===== src/rtl/rv32_pkg.sv =====
// Shared RV32I pipeline definitions: writeback result-source encoding and register-file sizing.
package rv32_pkg;

  typedef enum logic [1:0] {
    RES_ALU = 2'b00,
    RES_MEM = 2'b01,
    RES_PC4 = 2'b10
  } result_src_t;

  localparam int          REG_COUNT = 32;
  localparam logic [4:0]  X0        = 5'd0;

endpackage


===== src/rtl/writeback_regfile_reg_file.sv =====
// Integer register array with synchronous reset/write, two asynchronous read ports with
// same-cycle write-through bypass, and a debug tap on one register.
module reg_file
  import rv32_pkg::*;
#(
  parameter int DATA_WIDTH = 32,
  parameter int ADDR_WIDTH = 5,
  parameter int DEBUG_REG  = 10
) (
  input  logic                  clk,
  input  logic                  rst,
  input  logic                  i_we,
  input  logic [ADDR_WIDTH-1:0] i_waddr,
  input  logic [DATA_WIDTH-1:0] i_wdata,
  input  logic [ADDR_WIDTH-1:0] i_raddr1,
  input  logic [ADDR_WIDTH-1:0] i_raddr2,
  output logic [DATA_WIDTH-1:0] o_rdata1,
  output logic [DATA_WIDTH-1:0] o_rdata2,
  output logic [DATA_WIDTH-1:0] o_dbg
);

  localparam int                    NREGS   = 2**ADDR_WIDTH;
  localparam logic [ADDR_WIDTH-1:0] DBG_IDX = ADDR_WIDTH'(DEBUG_REG);

  logic [DATA_WIDTH-1:0] r_regs [NREGS];
  logic                  w_commit;

  assign w_commit = i_we && (i_waddr != '0);

  always_ff @(posedge clk) begin
    if (rst) begin
      for (int i = 0; i < NREGS; i++) r_regs[i] <= '0;
    end else if (w_commit) begin
      r_regs[i_waddr] <= i_wdata;
    end
  end

  // x0 reads zero even when a write to it is being presented on the bypass.
  function automatic logic [DATA_WIDTH-1:0] read_port(input logic [ADDR_WIDTH-1:0] addr);
    if (addr == '0)                    return '0;
    else if (i_we && i_waddr == addr)  return i_wdata;
    else                               return r_regs[addr];
  endfunction

  assign o_rdata1 = read_port(i_raddr1);
  assign o_rdata2 = read_port(i_raddr2);
  assign o_dbg    = r_regs[DBG_IDX];

endmodule


===== src/rtl/writeback_regfile.sv =====
// RV32I writeback stage: selects the architectural result, commits it to the register file,
// and counts committed non-x0 writes.
module writeback_regfile
  import rv32_pkg::*;
#(
  parameter int DATA_WIDTH = 32,
  parameter int ADDR_WIDTH = 5,
  parameter int DEBUG_REG  = 10
) (
  input  logic                  clk,
  input  logic                  rst,
  input  logic [DATA_WIDTH-1:0] ALUResultW,
  input  logic [DATA_WIDTH-1:0] ReadDataW,
  input  logic [DATA_WIDTH-1:0] PCPlus4W,
  input  logic [ADDR_WIDTH-1:0] RdW,
  input  logic                  RegWriteW,
  input  logic [1:0]            ResultSrcW,
  input  logic [ADDR_WIDTH-1:0] Rs1D,
  input  logic [ADDR_WIDTH-1:0] Rs2D,
  output logic [DATA_WIDTH-1:0] RD1D,
  output logic [DATA_WIDTH-1:0] RD2D,
  output logic [DATA_WIDTH-1:0] ResultW,
  output logic [DATA_WIDTH-1:0] a0,
  output logic [DATA_WIDTH-1:0] WbCount
);

  logic [DATA_WIDTH-1:0] w_result;
  logic [DATA_WIDTH-1:0] r_wb_count;
  logic                  w_commit;

  // The reserved encoding 2'b11 falls back to the ALU result.
  always_comb begin
    w_result = ALUResultW;
    case (ResultSrcW)
      RES_MEM: w_result = ReadDataW;
      RES_PC4: w_result = PCPlus4W;
      default: w_result = ALUResultW;
    endcase
  end

  assign w_commit = RegWriteW && (RdW != '0);

  always_ff @(posedge clk) begin
    if (rst)           r_wb_count <= '0;
    else if (w_commit) r_wb_count <= r_wb_count + 1'b1;
  end

  reg_file #(
    .DATA_WIDTH (DATA_WIDTH),
    .ADDR_WIDTH (ADDR_WIDTH),
    .DEBUG_REG  (DEBUG_REG)
  ) u_rf (
    .clk      (clk),
    .rst      (rst),
    .i_we     (RegWriteW),
    .i_waddr  (RdW),
    .i_wdata  (w_result),
    .i_raddr1 (Rs1D),
    .i_raddr2 (Rs2D),
    .o_rdata1 (RD1D),
    .o_rdata2 (RD2D),
    .o_dbg    (a0)
  );

  assign ResultW = w_result;
  assign WbCount = r_wb_count;

endmodule


===== config.mk =====
export PLATFORM = asap7
export DESIGN_NAME = writeback_regfile
export DESIGN_NICKNAME = d
export VERILOG_FILES = /design/src/rtl/rv32_pkg.sv /design/src/rtl/writeback_regfile_reg_file.sv /design/src/rtl/writeback_regfile.sv
export SDC_FILE = /design/constraint.sdc
export NUM_CORES = 2
export LEC_CHECK = 0
export ABC_AREA = 1
export BUFFER_PORTS_ARGS = -buffer_cell BUFx4_ASAP7_75t_R
export CAP_MARGIN = 20
export CORE_UTILIZATION = 50
export CORNER = TC
export DETAILED_ROUTE_END_ITERATION = 7
export PLACE_DENSITY = 0.75
export SETUP_SLACK_MARGIN = 2.0
export SLEW_MARGIN = 25
export SYNTH_ARGS = -nofsm -noshare
export SYNTH_HDL_FRONTEND = slang
export SYNTH_SLANG_ARGS = --single-unit

===== constraint.sdc =====
# times in ps, capacitances in fF
create_clock -name clk -period 420 [get_ports clk]
set_input_delay 42 -clock clk [delete_from_list [all_inputs] [get_ports clk]]
set_output_delay 42 -clock clk [all_outputs]
set_load 2 [all_outputs]

Word level (Yosys, flattened, before mapping):

Memory sizes are Yosys's and may differ from the RTL's.
Index checks and enable logic that the tools add are counted.

* bits in registers: 32
* bits in latches: 0
* bits in writable memories: 1024
* memory bits (read-only): 0
* output and inout bits: 160
* word-level logic and storage cells: 27
* memories kept: 1

* add/sub/neg operators: 1
* multipliers: 0
* divide/modulo/power cells: 0
* $lt $le $gt $ge: 0
* equal/unequal tests: 4
* shift-type cells: 0
* mux-type cells: 13
* bitwise operators: 0
* reductions and logical operators: 7

Memory list
* u_rf.r_regs: words 32, width 32, read ports 3, clocked after memory_dff 0, wr ports 32, RTL line writeback_regfile_reg_file.sv:25 `logic [DATA_WIDTH-1:0] r_regs [NREGS];`

Operators by type and width (count)
* 32-bit 2-to-1 mux: 5
* 32-bit one-hot mux with 2 select lines: 1
* 32-bit by 1-bit adder with 32-bit output, second input constant: 1
* 32-bit OR reduction: 1
* 5-bit equality test: 2
* 5-bit logical NOT: 2
* 1-bit 2-to-1 mux: 6
* 5-bit 2-to-1 mux: 1
* 5-bit nonzero test: 1
* 1-bit logical AND: 3
* 2-bit by 1-bit equality test with 1-bit output, second input constant: 1
* 2-bit equality test, second input constant: 1

Logic depth before layout (Yosys ltp):

* depth in word-level cells: 7
* mapped depth: 11

Modules after synthesis:

A second synthesis with hierarchy kept.

* cell total of the unflattened synthesis: 7435
* area total of the unflattened synthesis: 911.060 µm²

By module, submodules not included
* reg_file: instances 1, cells each 7075, area each 868.706 µm², seq. area each 289.267 µm²
* writeback_regfile: instances 1, cells each 360, area each 42.355 µm², seq. area each 9.331 µm²

Worst setup path before layout:

OpenSTA, ideal clock, no wires.

* kind: input -> register
* start point: input port RdW[3]
* end point: memory u_rf.r_regs[10][10]
* arrival time: 364.9 ps
* slack: 47.8 ps
* stages on the path: 9
* path buffers: 2
* cell sequence: BUFx3 > OR3x2 > OAI21x1 > NOR2x2 > NAND2x2 > NOR2x2 > BUFx12f > NAND2x2 > OAI21x1

RTL lines
* from (decl): RTL line writeback_regfile.sv:15 `input logic [ADDR_WIDTH-1:0] RdW,`
* to (decl): RTL line writeback_regfile_reg_file.sv:25

Worst setup path in the final report:

* start point: input port Rs1D[0]
* end point: output port RD1D[25]

* longest elaborated chain between the ends: 4
* elaborated cells on any way between the ends: 6
* those cells by class: eq/ne (1); mux (2); reduce/logical (2); memory (1)

Ends and longest elaborated chain
* from (decl): RTL line writeback_regfile.sv:18 `input logic [ADDR_WIDTH-1:0] Rs1D,`
* branches (longest 3 deep; another with memory read 32 x 32 bit)
* 32-bit 2-to-1 mux *: RTL line writeback_regfile_reg_file.sv:40 `if (addr == '0) return '0;`
* to (decl): RTL line writeback_regfile.sv:20 `output logic [DATA_WIDTH-1:0] RD1D,`

Every way passes the cells marked *.

==> impl_metrics.tcl <==
set metrics [dict create \
    areaGrowthSynthToFinish_pct 6.58 \
    antenna_cells 0 \
    rsz0062_at_grt "yes" \
    tns_ps -248 \
    reg2reg_from "WbCount[0]$_SDFFE_PP0P_" \
    ys_seq_area_share_pct 29.2 \
    synth.avg_cell_area_um2 0.123 \
    setup_violations 16 \
    rr_endpoint "WbCount[17]$_SDFFE_PP0P_" \
    synthAdderAreaFrac_pct 0 \
    p_int_w 0.00509 \
    power.switching_w 0.00219 \
    synth_comb_area_leader "compound AO/OA/AOI/OAI gates" \
    status "finished, violations left" \
    ioPinCount 276 \
    clkLatencyLatePin_ps 103 \
    cts.path.max_buffers 3 \
    dpl_cell_area_um2 1050 \
    switching_share_pct 30.0 \
    clk_pin_slew_ps 17 \
    cp.required_ps 378 \
    design_area_um2 1090 \
    crit_top_cell "AOI21x1" \
    vias 80159 \
    drt_first_pass_iters 7 \
    worstPathArrival_ps 400 \
    routedWlPerCell_um 3.81 \
    cp-start-kind "input pin" \
    clock.fmax_mhz 2260 \
    worstPathMaxFanout 83 \
    cp_slowest_stage_delay_ps 55 \
    irDropWorstVdd_mv 5.04 \
    critPathCaptureType "output pin" \
    grt_pass1_wl_um 46500 \
    wl_um 33400 \
    rrSetupSlack_ps 101 \
    detail_route.iter0.violations 1316 \
    overflow 0 \
    reg2regPathDepth 8 \
    initial_core_util_pct 50.2 \
    worst_pin_slew_ps 281 \
    multi_input_area_um2 626 \
    synth_xor_area_share_pct 0.220 \
    period_needed_ps 442 \
    cts_made_buffers 59 \
    ctsHoldBuffers 0 \
    worstHoldEndpoint "u_rf.r_regs[19][13]$_SDFFCE_PN0P_" \
    syn_nets 8397 \
    timing.critical_path.buf_inv 4 \
    drc_errors 0 \
    p_per_area_nw_per_um2 6690 \
    p_clk_share_pct 38.5 \
    cap_violations 0 \
    die-width_um 47.2 \
    setup.worst_path.class "in2out" \
    hpwl_um 22400 \
    core_area_um2 2040 \
    finalMaxSlewViolations 0 \
    holdWs_ps 12.5 \
    grt_use_total_pct 17.4 \
    synthSimpleGateAreaFrac_pct 26.3 \
    fin_ws_ps -22.2 \
    report.final.hold_viol_count 0 \
    grt_pass1_vias 70155 \
    violations "setup timing" \
    syn_inst 8281 \
    startpoint "Rs1D[0]" \
    cp_top_family "compound AO/OA/AOI/OAI gates" \
    cpMaxStageDelayCell "AOI211x1" \
    syn-cell-area_um2 1020 \
    ant_nets 0 \
    grt_max_degree 118 \
    ys_types 33 \
    hp-start "ALUResultW[13]" \
    synth_compound_area_share_pct 34.6 \
    drive_above_1_share_pct 20.6 \
    die_area_um2 2230 \
    cts_root_buf "BUFx16f" \
    routabilityCongestion 0.628 \
    fillCellCount 10028 \
    fin_nets 8420 \
    hold_path_depth 4 \
    clock_skew_ps 6.38 \
    pwr-share-seq_pct 40.5 \
    hp-class "in2reg" \
    p_comb_share_pct 21.0 \
    relSlewSlack_pct 12.2 \
    layout.area.seq_um2 299 \
    fp.dieH_um 47.2 \
    ys_ff_latch 1024 \
    io_buffer_count 275 \
    vias_per_cell 9.14 \
    clkSinkCount 1024 \
    yosysWarnings 1 \
    cts_tree "done" \
    path_cells "BUFx12 -> INVx4 -> BUFx24 -> AOI211x1 -> OAI21x1 -> AOI21x1 -> AOI21x1 -> AOI21x1 -> BUFx4" \
    h-tree-depth 2 \
    rows 167 \
    fin_crit_sh_pct 105 \
    p_leak_nw 957 \
]
## synthesized netlist by cell type (all sizes together)
master,n,area share (%)
OAI21,1082,12
NAND2,1035,11
DFFHQN,1024,29
NOR2,993,8.6
BUF,782,6.5
AOI21,734,8.4
INV,716,3.1
AO21,512,4.4
AND2,296,2.5
AOI211,264,4.5
AO22,256,3.3
OR3,149,1.3
AND3,144,1.2
OA21,105,1.0
NAND3,64,1.0
OR2,39,0.33
AOI221,32,0.64
NOR3,32,0.50
XNOR2,11,0.17
AND4,5,0.050
XOR2,3,0.047
OR5,2,0.023
OR4,1,0.010
## cell families after synthesis
logic type	after synthesis
simple gates	2760
compound gates	2985
flops	1024
buf+inv	1498
xor+xnor	14
## cell usage in the layout (no fill, tap or decap), drive strengths merged
cell type and instances:
XNOR2 11, AND2 296, AOI211 264, AO21 512, BUF 838, INV 725, NAND2 1035, XOR2 3
AND4 5, NOR3 32, OA21 105, OR3 149, AOI21 734, AOI221 32, OR2 39, OAI21 1082
NAND3 64, CKINVDC 4, OR5 2, OR4 1, AO22 256, AND3 144, NOR2 993, DFFHQN 1024
## metal layers
layer	wire length, um	GRT usage, %
M2	9960	38.0
M3	16000	35.4
M4	5800	6.50
M5	1570	5.12
M6	73	0.0918
M7	6	0.0298
## how the worst max path moves through the flow
stage                     depth (start not counted)  slack (ps)                           endpoint
after floorplan                                   9          48  u_rf.r_regs[10][10]$_SDFFCE_PN0P_
after global placement                           12          11                           RD2D[24]
after detailed placement                         12           8                           RD2D[10]
after CTS                                        12          10                           RD2D[24]
after global routing                             11         -21                           RD2D[26]
final                                             9         -22                           RD1D[25]
## registers in the layout, summed over array words and instances, names as in the netlist
signal / flops
WbCount: 32
u_rf.r_regs: 992
## power groups by stage
stage	logic (W)	registers, W	clock network (W)
after floorplan	0.00109	0.00305	0
after global placement	0.00148	0.00305	0
after detailed placement	0.00149	0.00305	0
after CTS	0.00149	0.00295	0.00278
after global routing	0.00156	0.00294	0.00286
final	0.00153	0.00295	0.00280
## layout make-up
cell class                      instances  share of cell area (%)
Multi-Input combinational cell       5759                    57.5
Sequential cell                      1024                    27.4
Timing Repair Buffer                  744                    7.93
Inverter                              716                    2.98
Clock buffer                           94                    2.88
Tap cell                              418                    1.12
Clock inverter                         13                   0.189
## per-stage QoR
| stage | util (%) | worst slack (ps) | instances | total power [W] |
|---|---|---|---|---|
| 5_1_grt | 53.5 | -21.0 | 8768 | 0.00737 |
| 2_1_floorplan | - | 47.8 | 8281 | 0.00414 |
| 6_report | 53.5 | -22.2 | 8768 | 0.00728 |
| 3_5_place_dp | 51.6 | 8.39 | 8649 | 0.00454 |
| 4_1_cts | 53.3 | 9.80 | 8756 | 0.00722 |
| 3_3_place_gp | 51.6 | 10.8 | 8649 | 0.00453 |
## worst min-delay path: cells and delay by family
kind	cells	cell delay (ps)
buffers and inverters	2	39
AOI/OAI and AO/OA	2	44
## what timing repair did
item / in CTS / in global routing
endpoints found under the setup margin: 0 / 40
resized for setup: 0 / 37
setup buffers: 0 / 3
(Power assumes the default switching activity.)
